[src/rtl/bcd_divisible_seq_pkg.sv]
// Shared types and helpers for the sequential BCD divisibility checker.
package bcd_div_pkg;

    typedef enum logic [1:0] {
        IDLE = 2'd0,
        RUN  = 2'd1,
        DONE = 2'd2
    } state_t;

    localparam int BCD_MAX = 9;

    // One Horner step of the running remainder: (10*r + n) mod divisor.
    function automatic int rem_step(input int r, input int n, input int divisor);
        return (10 * r + n) % divisor;
    endfunction

endpackage

[src/rtl/bcd_divisible_seq_if.sv]
// Request/result bundle for bcd_divisible_seq; master drives start/d_in, slave returns status.
interface bcd_divisible_seq_if
    import bcd_div_pkg::*;
#(
    parameter int DIGITS  = 4,
    parameter int DIVISOR = 11
);
    localparam int RW = $clog2(DIVISOR);

    // start is a request level sampled every clock; it is taken only while busy=0,
    // and the result (done/divisible/bcd_err/remainder) holds until the next taken start.
    logic                  start;
    logic [4*DIGITS-1:0]   d_in;
    logic                  busy;
    logic                  done;
    logic                  divisible;
    logic                  bcd_err;
    logic [RW-1:0]         remainder;
    state_t                state_dbg;

    modport master (
        output start, d_in,
        input  busy, done, divisible, bcd_err, remainder, state_dbg
    );

    modport slave (
        input  start, d_in,
        output busy, done, divisible, bcd_err, remainder, state_dbg
    );

endinterface

[src/rtl/bcd_divisible_seq_rem_step.sv]
// Combinational remainder step: folds one BCD nibble into the running remainder.
module bcd_rem_step
    import bcd_div_pkg::*;
#(
    parameter int DIVISOR = 11
) (
    input  logic [$clog2(DIVISOR)-1:0] r,
    input  logic [3:0]                 nibble,
    output logic [$clog2(DIVISOR)-1:0] r_next,
    output logic                       invalid
);
    localparam int RW = $clog2(DIVISOR);

    // Invalid nibbles are still folded so every word takes the same number of cycles.
    always_comb begin
        r_next  = RW'(rem_step(int'(r), int'(nibble), DIVISOR));
        invalid = (nibble > 4'(BCD_MAX));
    end

endmodule

[src/rtl/bcd_divisible_seq.sv]
// Sequential BCD divisibility checker, one digit per clock, MSD first.
// Optional RESTART_EN: a start during processing aborts and re-latches the new word.
module bcd_divisible_seq
    import bcd_div_pkg::*;
#(
    parameter int DIGITS  = 4,
    parameter int DIVISOR = 11
) (
    input  logic                  clk,
    input  logic                  rst_n,
    bcd_divisible_seq_if.slave    bus
);
    localparam int RW = $clog2(DIVISOR);
    localparam int W  = 4 * DIGITS;
    localparam int CW = (DIGITS > 1) ? $clog2(DIGITS) : 1;
    localparam logic [CW-1:0] LAST = CW'(DIGITS - 1);

    state_t          state;
    logic [W-1:0]    sr_q;
    logic [RW-1:0]   r_q;
    logic            err_q;
    logic [CW-1:0]   cnt_q;
    logic            busy_q;
    logic            done_q;
    logic            div_q;
    logic            bcd_err_q;
    logic [RW-1:0]   rem_q;

    logic [RW-1:0]   r_next;
    logic            nib_bad;
    logic            start_ok;

    bcd_rem_step #(.DIVISOR(DIVISOR)) u_step (
        .r       (r_q),
        .nibble  (sr_q[W-1 -: 4]),
        .r_next  (r_next),
        .invalid (nib_bad)
    );

`ifdef RESTART_EN
    assign start_ok = bus.start;
`else
    assign start_ok = bus.start && !busy_q;
`endif

    // Results are published one clock after the last digit folds, straight from the
    // registered remainder, so the step logic never sits on the output path.
    always_ff @(posedge clk or negedge rst_n) begin
        if (!rst_n) begin
            state     <= IDLE;
            sr_q      <= '0;
            r_q       <= '0;
            err_q     <= 1'b0;
            cnt_q     <= '0;
            busy_q    <= 1'b0;
            done_q    <= 1'b0;
            div_q     <= 1'b0;
            bcd_err_q <= 1'b0;
            rem_q     <= '0;
        end else if (start_ok) begin
            state     <= RUN;
            sr_q      <= bus.d_in;
            r_q       <= '0;
            err_q     <= 1'b0;
            cnt_q     <= '0;
            busy_q    <= 1'b1;
            done_q    <= 1'b0;
            div_q     <= 1'b0;
            bcd_err_q <= 1'b0;
            rem_q     <= '0;
        end else begin
            case (state)
                RUN: begin
                    r_q   <= r_next;
                    err_q <= err_q | nib_bad;
                    sr_q  <= sr_q << 4;
                    cnt_q <= cnt_q + CW'(1);
                    if (cnt_q == LAST) begin
                        state <= DONE;
                    end
                end
                DONE: begin
                    if (busy_q) begin
                        busy_q    <= 1'b0;
                        done_q    <= 1'b1;
                        bcd_err_q <= err_q;
                        div_q     <= !err_q && (r_q == '0);
                        rem_q     <= err_q ? '0 : r_q;
                    end
                end
                default: ;
            endcase
        end
    end

    assign bus.busy      = busy_q;
    assign bus.done      = done_q;
    assign bus.divisible = div_q;
    assign bus.bcd_err   = bcd_err_q;
    assign bus.remainder = rem_q;
    assign bus.state_dbg = state;

endmodule
[src/flat_wrapper.sv]
// flat-port wrapper written by rule: the top's interface ports become plain ports
module bcd_divisible_seq_flat import bcd_div_pkg::*;
#(
    parameter int DIGITS  = 4,
    parameter int DIVISOR = 11
)
  (clk, rst_n, bus_start, bus_d_in, bus_busy, bus_done, bus_divisible, bus_bcd_err, bus_remainder, bus_state_dbg);
  bcd_divisible_seq_if #(.DIGITS(DIGITS), .DIVISOR(DIVISOR)) bus_i ();
  input  logic clk;
  input  logic rst_n;
  input wire logic [$bits(bus_i.start)-1:0] bus_start;
  input wire logic [$bits(bus_i.d_in)-1:0] bus_d_in;
  output wire logic [$bits(bus_i.busy)-1:0] bus_busy;
  output wire logic [$bits(bus_i.done)-1:0] bus_done;
  output wire logic [$bits(bus_i.divisible)-1:0] bus_divisible;
  output wire logic [$bits(bus_i.bcd_err)-1:0] bus_bcd_err;
  output wire logic [$bits(bus_i.remainder)-1:0] bus_remainder;
  output wire logic [$bits(bus_i.state_dbg)-1:0] bus_state_dbg;
  assign bus_i.start = bus_start;
  assign bus_i.d_in = bus_d_in;
  assign bus_busy = bus_i.busy;
  assign bus_done = bus_i.done;
  assign bus_divisible = bus_i.divisible;
  assign bus_bcd_err = bus_i.bcd_err;
  assign bus_remainder = bus_i.remainder;
  assign bus_state_dbg = bus_i.state_dbg;
  bcd_divisible_seq #(.DIGITS(DIGITS), .DIVISOR(DIVISOR)) u_core (.clk(clk), .rst_n(rst_n), .bus(bus_i));
endmodule
[config.mk]
export PLATFORM = ihp-sg13g2
export DESIGN_NAME = bcd_divisible_seq_flat
export DESIGN_NICKNAME = d
export VERILOG_FILES = /design/src/rtl/bcd_divisible_seq_pkg.sv /design/src/rtl/bcd_divisible_seq_if.sv /design/src/rtl/bcd_divisible_seq_rem_step.sv /design/src/rtl/bcd_divisible_seq.sv /design/src/flat_wrapper.sv
export SDC_FILE = /design/constraint.sdc
export NUM_CORES = 1
export LEC_CHECK = 0
export BUFFER_PORTS_ARGS = -buffer_cell sg13g2_buf_2
export CAP_MARGIN = 0
export CORE_ASPECT_RATIO = 1.4
export CORE_MARGIN = 20
export CORE_UTILIZATION = 45
export DETAILED_ROUTE_END_ITERATION = 10
export SYNTH_ARGS = -nofsm -noshare
export SYNTH_HDL_FRONTEND = slang
export SYNTH_SLANG_ARGS = --single-unit
export TNS_END_PERCENT = 5
[constraint.sdc]
create_clock -name clk -period 5.3 [get_ports clk]
set_input_delay 1.06 -clock clk [delete_from_list [all_inputs] [get_ports clk]]
set_output_delay 1.06 -clock clk [all_outputs]
set_load 0.1 [all_outputs]
======== Word level (Yosys, flattened, before mapping) ========
Index checks and enable logic that the tools add are counted.
storage, ports and cells
  bits in registers ....................... 33
  bits of input ports ..................... 19
  output and inout port bits .............. 10
  logic and storage cells ................. 56
operators by class
  add/subtract/negate cells ............... 2
  multiply operators ...................... 1
  divide/modulo/power cells ............... 1
  magnitude comparators ................... 1
  eq/ne operators ......................... 3
  mux-type cells .......................... 26
  bitwise gates (word level) .............. 1
  reductions and logical operators ........ 11
operators with widths
  operator                                                                   count
  32-bit by 5-bit adder with 32-bit output                                   1
  32-bit by 5-bit remainder unit with 32-bit output (second input constant)  1
  16-bit 2-to-1 mux                                                          2
  4-bit 2-to-1 mux                                                           6
  1-bit 2-to-1 mux                                                           13
  2-bit 2-to-1 mux                                                           5
  2-bit nonzero test                                                         4
  3-bit by 4-bit multiplier with 7-bit output (first input constant)         1
  2-bit equality test (second input constant)                                2
  4-bit > comparator (second input constant)                                 1
  4-bit zero test                                                            1
  2-bit AND reduction                                                        2
  2-bit by 1-bit adder with 2-bit output (second input constant)             1
  2-bit by 1-bit equality test with 1-bit output (second input constant)     1
  1-bit logical AND                                                          2
  1-bit zero test                                                            2
  1-bit OR                                                                   1

======== Depth between registers and ports, before layout ========
Gate-level depths: netlist of the first run.
  depth after elaboration ................. 5
  depth in mapped cells ................... 14
  depth with buffers taken out ............ 11

======== Modules after synthesis ========
Synthesis of the first run repeated with hierarchy kept, for this count alone.
second synthesis, totals
  cell total of the unflattened synthesis .. 290
  area, all modules ....................... 4461.5 um^2
by module, submodules not included
  module             times used  cells each  area an instance (um^2)  seq. area each (um^2)
  bcd_divisible_seq  1           127         2703.5                   1616.6
  bcd_rem_step       1           163         1758.0                   0.0

======== Worst setup path after synthesis of the first run ========
No wires, ideal clock.
  kind .................................... reg2reg
  start point ............................. register u_core.sr_q[15]
  end point ............................... register u_core.r_q[3]
  library setup time ...................... 119 ps
  data arrival time ....................... 2055 ps
  required time ........................... 5181 ps
  setup slack ............................. 3126 ps
  cell stages (with the launch flop) ...... 13
  path buffers ............................ 1
  clock period less this slack ............ 2174 ps
  path through ............................ dfrbpq_1 buf_16 xnor2_1 xnor2_1 mux2_2 and2_2 a22oi_1 nand4_1 a21o_1 a21o_1 a221oi_1 mux2_1 a21o_1
between the ends
  word-level cells in the longest chain between the ends .. 4
RTL lines
  item                                               RTL line                     source
  start, declared                                    bcd_divisible_seq.sv:19      logic [W-1:0] sr_q;
  start signal, assigned                             bcd_divisible_seq.sv:62      sr_q <= bus.d_in;
  start signal, assigned                             bcd_divisible_seq.sv:76      sr_q <= sr_q << 4;
  32-bit by 5-bit adder with 32-bit output           bcd_divisible_seq_pkg.sv:14  return (10 * r + n) % divisor;
  32-bit by 5-bit remainder unit with 32-bit output  bcd_divisible_seq_pkg.sv:14
  4-bit 2-to-1 mux                                   bcd_divisible_seq.sv:72      case (state)
  4-bit 2-to-1 mux                                   bcd_divisible_seq.sv:60      end else if (start_ok) begin
  end signal, assigned                               bcd_divisible_seq.sv:74      r_q <= r_next;
  end, declared                                      bcd_divisible_seq.sv:20      logic [RW-1:0] r_q;
No other way between the ends. The select of a mux whose other input is x is not followed.
A chain may end at the register's enable or synchronous reset.

======== Worst setup path after layout of the first run ========
  start point ............................. register u_core.sr_q[14]
  end point ............................... register u_core.r_q[3]
Same word-level chain as after synthesis.

==> impl_metrics.toml, run 1 <==
[timing]
tightest_slew_ns = 0.487
min_period_ns = 2.81
slew_headroom_pct = 80.6
drv_slew = 0
rsz0062_at_grt = "false"
fin_setup_tns_ns = 0
drv_fanout = 0
hold_viol_final = 0
fin_crit_sh_pct = 53.1
setup_viol = 0
fmax_mhz = 355
finalClockSkew_ns = 0.00434

[floorplanning]
std_cell_rows = 30
dieArea_um2 = 19900
num_io_pins = 29
fp.dieW_um = 125
design.core.area_um2 = 9580
initial_core_util_pct = 47.5
die_h_um = 159
tapCellCount = 0

[worst_setup_path]
critPathKind = "register to register"
crit_fanout = 8
cp_slowest_cell = "a221oi_1"
cpPeakStageDelay_ns = 0.43
path_common_cell = "a221oi_1"
worstPathArrival_ns = 2.92
start_kind = "register"
path_cells = "buf_1 > buf_1 > a21oi_1 > nor4_2 > nor2b_1 > a221oi_1 > a21oi_1 > o21ai_1 > a221oi_1 > a221oi_1 > nor2_1 > mux2_1 > a21o_1"
critPathCaptureType = "register"
worstPathRequired_ns = 5.40

[route]
vias = 2539
drtPass1Iterations = 4
vias_per_cell = 6.58
drt-total-wl_um = 8930
drtIter0Drc = 117
drc_errors = 0
ant_nets = 0
avgRoutedWirePerCell_um = 23.1

[clocking]
holdBufCountCts = 0
cts_tree = "done"
clockBufferDepth = 2
cts_setup_buffers = 0
h-tree-depth = 3
cts_root_buf = "buf_4"
cts_resized = 0
worstSkewPairLatency_ns = 0.22
clk_pin_slew_ns = 0.04
cts_sinks = 33
numCtsBuffers = 9

[placement]
placed_area_um2 = 4780
dp_cells = 370
port_buffers = 28
dp.final_hpwl_um = 7080
gp_congestion = 0.510

[synthesis]
ys_warn_count = 1
synthCells = 337
seq_area_frac_synth_pct = 35.5
yosysUniqueCellTypes = 34
synth_fp_nets = 356
syn_area_um2 = 4550
syn_avg_cell_area_um2 = 13.5
ys_seq_elements = 33

[global_route]
first_global_vias = 2458
overflow = 0
grt_max_degree = 9
antenna_found_initial = 0
grt_first_pass_wirelength_um = 14700
track_usage_pct = 6.26

[run]
cap_violations = 0

[layout]
n_antenna_cell = 0
drive_gt1_share_pct = 11.1
syn_to_final_growth_pct = 8.82
nets = 400
most-common-layout-cells = "nand2_1, o21ai_1, a21oi_1"
final_common_cell = "nand2_1"
finish.cell_count_without_fillers = 386
fin_area_um2 = 4950

[worst_hold_path]
min_path_type = "register to register"

[status]
outcome = "finished, final reports clean"
## cell families after synthesis
| group | count (synthesis) | synth area share, % |
|---|---|---|
| xor gates and xnor gates | 8 | 2.55 |
| and+or+nand+nor | 150 | 29.8 |
| DFF | 33 | 35.5 |
| AOI/OAI and AO/OA | 107 | 24.2 |
| buffers and inverters | 35 | 6.26 |
| muxes | 4 | 1.64 |
## stage by stage
step / setup WS, ns / hold slack [ns] / utilization, %
finish: 2.49 / 0.289 / 51.7
global route: 2.22 / 0.310 / 51.7
CTS: 2.57 / 0.294 / 51.7
detailed placement: 2.59 / 0.282 / 49.9
global placement: 2.65 / 0.278 / 49.9
floorplan: 3.13 / 0.277 / -
## path summary, 6_finish.rpt
check                                        start                       to  slack, ns  cells after the start
min in group asynchronous                    rst_n          u_core.sr_q[12]       1.06                      1
max reg2reg                        u_core.sr_q[14]            u_core.r_q[3]       2.49                     13
max                                u_core.sr_q[14]            u_core.r_q[3]       2.49                     13
min reg2reg                u_core.bus.remainder[2]  u_core.bus.remainder[2]       0.29                      2
max in group asynchronous                    rst_n          u_core.bus.busy       3.55                      4
min                        u_core.bus.remainder[2]  u_core.bus.remainder[2]       0.29                      2
## routing by layer
layer,track usage [%],wire [µm]
Metal2,17.6,5230
Metal3,8.51,3460
Metal4,0,235
Metal5,0,0
## Yosys cell counts
library cell / number / share of area, %
buf_1: 14 / 2.2
xnor2_1: 5 / 1.6
dfrbpq_1: 33 / 36
nand2b_1: 6 / 1.2
nand3b_1: 2 / 0.56
and4_1: 3 / 0.96
a22oi_1: 7 / 1.7
nor2b_2: 1 / 0.28
buf_4: 2 / 0.64
nand2_1: 44 / 7.0
nand4_1: 3 / 0.72
o21ai_1: 40 / 8.0
or4_1: 3 / 0.96
nor2b_1: 7 / 1.4
and3_1: 4 / 1.1
nand3_1: 16 / 3.2
buf_16: 1 / 1.0
mux2_1: 3 / 1.2
a221oi_1: 12 / 3.8
a21o_1: 14 / 3.9
buf_2: 3 / 0.60
or2_1: 2 / 0.40
and2_1: 19 / 3.8
nor3_1: 7 / 1.4
and2_2: 1 / 0.24
inv_1: 15 / 1.8
or3_1: 5 / 1.4
xor2_1: 3 / 0.96
nor4_2: 2 / 0.96
nor4_1: 1 / 0.24
mux2_2: 1 / 0.44
nor3_2: 1 / 0.36
nor2_1: 23 / 3.7
a21oi_1: 34 / 6.8
## critical path: cells and delay by family (launching register included)
| family | cells | cell delay [ns] |
|---|---|---|
| AOI/OAI and AO/OA | 7 | 1.64 |
| and+or+nand+nor | 3 | 0.41 |
| buffers and inverters | 2 | 0.32 |
| DFF | 1 | 0.18 |
| muxes | 1 | 0.13 |
## registers in the layout, summed over array words and instances (netlist names), 2 cells and up
name	cells
u_core.r_q	4
u_core.sr_q	16
u_core.bus.remainder	4
u_core.bus.state_dbg	2
u_core.cnt_q	2
## area by class of cell
| class | count | area (µm²) |
|---|---|---|
| Inverter | 15 | 81.6 |
| Sequential cell | 33 | 1620 |
| Clock inverter | 7 | 38.1 |
| Fill cell | 592 | 4630 |
| Clock buffer | 9 | 131 |
| Timing Repair Buffer | 53 | 435 |
| Multi-Input combinational cell | 269 | 2650 |
Power of run 1 is not shown: default switching activity piles up to over one toggle a cycle in this logic, so the estimate is an artifact.
==> inputs of run 2 (changes only) <==
- ABC_AREA: unset -> 1
- PLACE_DENSITY: unset -> 0.68
- clock period: 5.3 -> 2.5 ns (I/O delays scaled with it)
==> run 2 against run 1 <==
Compared with the run above:
- final area down 15%
- critical path type unchanged
- fmax grew 19%
- sequential share of layout area rose by 6.2 points
- setup slack got worse by 2.3 ns
- first-iteration DRC count is 25% lower
==> impl_metrics.toml, run 2 <==
[clocking]
cts_root_buf = "buf_4"
numCtsBuffers = 9
cts_sinks = 33
holdBufCountCts = 0
clockBufferDepth = 2
clk_pin_slew_ns = 0.04
h-tree-depth = 3
cts_tree = "done"
worstSkewPairLatency_ns = 0.22

[synthesis]
syn_avg_cell_area_um2 = 14.0
synth_fp_nets = 271
synth_comb_area_leader = "simple AND/OR/NAND/NOR gates"
synth-compound-area-share_pct = 14.8
synthSimpleGateAreaFrac_pct = 26.1
synth_xor_area_share_pct = 4.12
ys_warn_count = 1
synthFlopType = "dfrbpq_1"
seq_area_frac_synth_pct = 45.9
yosysMostFrequentCell = "nand2_1"
syn_area_um2 = 3520
synth_top_area_cell = "dfrbpq_1"
synth_common_cells = "nand2_1, inv_1, dfrbpq_1, o21ai_1, nand2_2"
synth.top_cell.area_share_pct = 45.9
synthMuxAreaShare_pct = 0
yosys-top-cells-area = "dfrbpq_1, nand2_1, o21ai_1"
yosysUniqueCellTypes = 26
synthCells = 252
ys_seq_elements = 33

[timing]
setup_viol = 0
finalClockSkew_ns = 0.00236
fin_crit_sh_pct = 94.3
drv_fanout = 0
fmax_mhz = 424
slew_headroom_pct = 90.7
rsz0062_at_grt = "true"
hold_viol_final = 0
min_period_ns = 2.36
drv_slew = 0
tightest_slew_ns = 0.234
fin_setup_tns_ns = 0

[layout]
drive_gt1_share_pct = 25.5
syn_to_final_growth_pct = 18.8
most-common-layout-cells = "inv_1, buf_1, o21ai_1"
largest_reg_flops = 16
multi_input_area_um2 = 1640
area.sequential_um2 = 1630
n_antenna_cell = 0
regMostFlops = "u_core.sr_q"
n_fill_cell = 460
final_common_cell = "inv_1"
nets = 339

[worst_setup_path]
worstPathRequired_ns = 2.60
start_kind = "register"
cp_slowest_cell = "dfrbpq_2"
path_common_cell = "nand2_2"
critPathCaptureType = "register"
cpPeakStageDelay_ns = 0.23
critPathKind = "register to register"
crit_fanout = 6
worstPathArrival_ns = 2.46

[floorplanning]
design.core.area_um2 = 7310
num_io_pins = 29
std_cell_rows = 26
fp.dieW_um = 115
die_h_um = 145
dieArea_um2 = 16600
tapCellCount = 0
initial_core_util_pct = 48.2

[global_route]
grt_max_degree = 9
overflow = 0
antenna_found_initial = 0
track_usage_pct = 5.59
grt_first_pass_wirelength_um = 10200
first_global_vias = 1692

[route]
top_layer_used = "Metal4"
drtPass1Iterations = 4
vias_per_cell = 5.50
wl_metal4_um = 86
avgRoutedWirePerCell_um = 20.1
vias = 1787
metal3_length_um = 2470
drtIter0Drc = 88
drc_errors = 0
drt-total-wl_um = 6540
ant_nets = 0
drt-metal2-wl_um = 3980

[worst_hold_path]
min_path_type = "register to register"

[placement]
gp_congestion = 0.508
port_buffers = 28
dp.final_hpwl_um = 4870

[status]
outcome = "finished, final reports clean"

[run]
cap_violations = 0
## run 2: kinds of logic (layout without fill, tap and decap cells)
kind of cell,Yosys count,in the layout
compound gates,54,54
xor+xnor,10,10
buf+inv,48,121
flops,33,33
simple gates,107,107
## run 2: worst max-delay path, delay by kind of cell (launching register included)
kind	cells	cell delay, ns
XOR/XNOR	1	0.12
AO/OA/AOI/OAI	2	0.30
flip-flops	1	0.23
AND/OR/NAND/NOR	24	1.59
## run 2: metrics by stage
step | instances | cell area, µm² | setup slack [ns] | hold slack (ns) | utilization, %
after floorplan | 252 | 3520 | 0.315 | 0.269 | -
after global placement | 286 | 3780 | 0.157 | 0.282 | 51.6
after detailed placement | 286 | 3780 | 0.0463 | 0.289 | 51.6
after CTS | 302 | 3940 | 0.0173 | 0.303 | 53.9
after global routing | 325 | 4190 | -0.0846 | 0.316 | 57.2
final | 325 | 4190 | 0.142 | 0.300 | 57.2
## run 2: area by class of cell
class | instances | share of cell area, %
Timing Repair Buffer | 63 | 12.4
Clock inverter | 7 | 0.910
Multi-Input combinational cell | 171 | 39.2
Sequential cell | 33 | 38.9
Clock buffer | 9 | 3.12
Inverter | 42 | 5.55
## run 2: what timing repair did
item	CTS	global route
setup endpoints to repair	0	4
setup buffers	0	24
resized for setup	0	22
## run 2: metal layers
metal	track usage [%]	vias to the layer above
Metal1	-	975
Metal2	15.3	788
Metal3	7.72	24
Metal4	0	0
Metal5	0	-
## run 2: worst paths after layout
kind                       cells after the start  slack, ns                       to               startpoint
hold reg to reg                                2       0.30  u_core.bus.remainder[1]  u_core.bus.remainder[1]
hold / removal                                 2       0.30  u_core.bus.remainder[1]  u_core.bus.remainder[1]
setup / recovery                              27       0.14            u_core.r_q[0]            u_core.r_q[0]
max in group asynchronous                      3       1.54          u_core.sr_q[12]                    rst_n
min in group asynchronous                      1       0.50  u_core.bus.state_dbg[0]                    rst_n
setup reg to reg                              27       0.14            u_core.r_q[0]            u_core.r_q[0]
Power of run 2 is left out for the same reason.
==> inputs of run 3 (changes only) <==
--- a/config.mk
+++ b/config.mk
@@ -11,3 +11,3 @@
 export CORE_ASPECT_RATIO = 1.4
-export CORE_MARGIN = 20
+export CORE_MARGIN = 22
 export CORE_UTILIZATION = 45
==> constraint.sdc (replaced) <==
create_clock -name clk -period 2.5 [get_ports clk]
set_input_delay 0.25 -clock clk [delete_from_list [all_inputs] [get_ports clk]]
set_output_delay 0.25 -clock clk [all_outputs]
set_load 0.1 [all_outputs]
==> run 3 against run 2 <==
Compared with the run above:
- setup slack worse by 0.044 ns
- largest cell class unchanged
- global-route usage is 0.62 points lower
- first-iteration DRC count is 16% lower
- highest routed layer unchanged
==> impl_metrics.toml, run 3 (synthesis results as in run 2) <==
[timing]
hold_viol_final = 0
tightest_slew_ns = 0.267
drv_slew = 0
finalClockSkew_ns = 0.00369
holdWs_ns = 0.199
min_period_ns = 2.40
rsz0062_at_grt = "true"
fmax_mhz = 416
setup_viol = 0
drv_fanout = 0
fin_crit_sh_pct = 96.1
slew_headroom_pct = 89.4

[clocking]
cts_sinks = 33
holdBufCountCts = 0
h-tree-depth = 3
worstSkewPairLatency_ns = 0.22
clk_pin_slew_ns = 0.04
cts_tree = "done"
numCtsBuffers = 9
cts_root_buf = "buf_4"
clockBufferDepth = 2

[worst_setup_path]
rr_startpoint = "u_core.r_q[2]"
rr_endpoint = "u_core.r_q[2]"
worstPathArrival_ns = 2.51
crit_fanout = 6
critPathCaptureType = "register"
path_common_cell = "nand2_2"
endpoint = "u_core.r_q[2]"
start_kind = "register"
rr_worst_depth = 27
cpPeakStageDelay_ns = 0.23
cp-startpoint = "u_core.r_q[2]"
critPathKind = "register to register"
cp_slowest_cell = "dfrbpq_2"
r2r_slack_ns = 0.1
worstPathRequired_ns = 2.60

[route]
drc_errors = 0
vias = 1784
drtIter0Drc = 74
drtPass1Iterations = 4
drt-total-wl_um = 6540
avgRoutedWirePerCell_um = 20.2
vias_per_cell = 5.52
ant_nets = 0

[floorplanning]
die_h_um = 149
num_io_pins = 29
design.core.area_um2 = 7590
tapCellCount = 0
initial_core_util_pct = 46.4
std_cell_rows = 27
dieArea_um2 = 17700
fp.dieW_um = 119

[global_route]
grt_first_pass_wirelength_um = 9860
track_usage_pct = 4.97
antenna_found_initial = 0
grt_max_degree = 9
first_global_vias = 1665
overflow = 0

[layout]
largest_reg_flops = 16
nets = 337
n_antenna_cell = 0
finish.cell_count_without_fillers = 323
n_fill_cell = 450
syn_to_final_growth_pct = 17.9
drive_gt1_share_pct = 24.1
regMostFlops = "u_core.sr_q"
final_common_cell = "inv_1"
most-common-layout-cells = "inv_1, nand2_1, o21ai_1, buf_1, buf_2"

[worst_hold_path]
min_path_type = "primary input to register"

[run]
cap_violations = 0

[status]
outcome = "finished, final reports clean"

[placement]
dp_cells = 286
port_buffers = 28
gp_congestion = 0.510
dp.final_hpwl_um = 4880
-- run 3: per-layer routing --
layer   vias to the layer above  routed length, µm  global-route usage, %
Metal5                        -                  0                      0
Metal2                      798               3990                   14.1
Metal3                       11               2500                   6.76
Metal1                      975                  -                      -
Metal4                        0                 50                      0
-- run 3: final cells by class --
type	count	area, µm²	share of cell area (%)
Clock buffer	9	131	3.14
Clock inverter	7	38.1	0.917
Inverter	42	232	5.59
Sequential cell	33	1630	39.1
Multi-Input combinational cell	171	1630	39.3
Timing Repair Buffer	61	495	11.9
-- run 3: worst min path at each step --
stage | from | endpoint | slack (ns) | cells after the start
finish | bus_d_in[2] | u_core.sr_q[2] | 0.20 | 3
global route | bus_d_in[2] | u_core.sr_q[2] | 0.18 | 3
CTS | bus_d_in[3] | u_core.sr_q[3] | 0.20 | 3
detailed placement | u_core.sr_q[10] | u_core.sr_q[14] | 0.29 | 2
global placement | u_core.sr_q[10] | u_core.sr_q[14] | 0.28 | 2
floorplan | u_core.err_q | u_core.err_q | 0.27 | 2
-- run 3: worst max-delay path: cells and delay by family, from the launching register on --
family,cells,cell delay [ns]
compound gates,1,0.14
flops,1,0.23
xor+xnor,2,0.29
simple gates,24,1.63
-- run 3: timing repair --
action	4_1_cts	5_1_grt
endpoints found under the setup margin	0	4
gates resized for setup	0	19
setup buffers	0	21
endpoints found under the hold margin	0	0
-- run 3: metrics by stage --
stage	instance area, µm²	setup TNS [ns]	setup slack [ns]	utilization (%)
detailed placement	3770	0	0.0403	49.7
global route	4150	-0.395	-0.133	54.7
CTS	3940	0	0.0141	51.9
global placement	3770	0	0.136	49.7
finish	4150	0	0.0980	54.7
floorplan	3520	0	0.315	-
Power of run 3 is left out for the same reason.
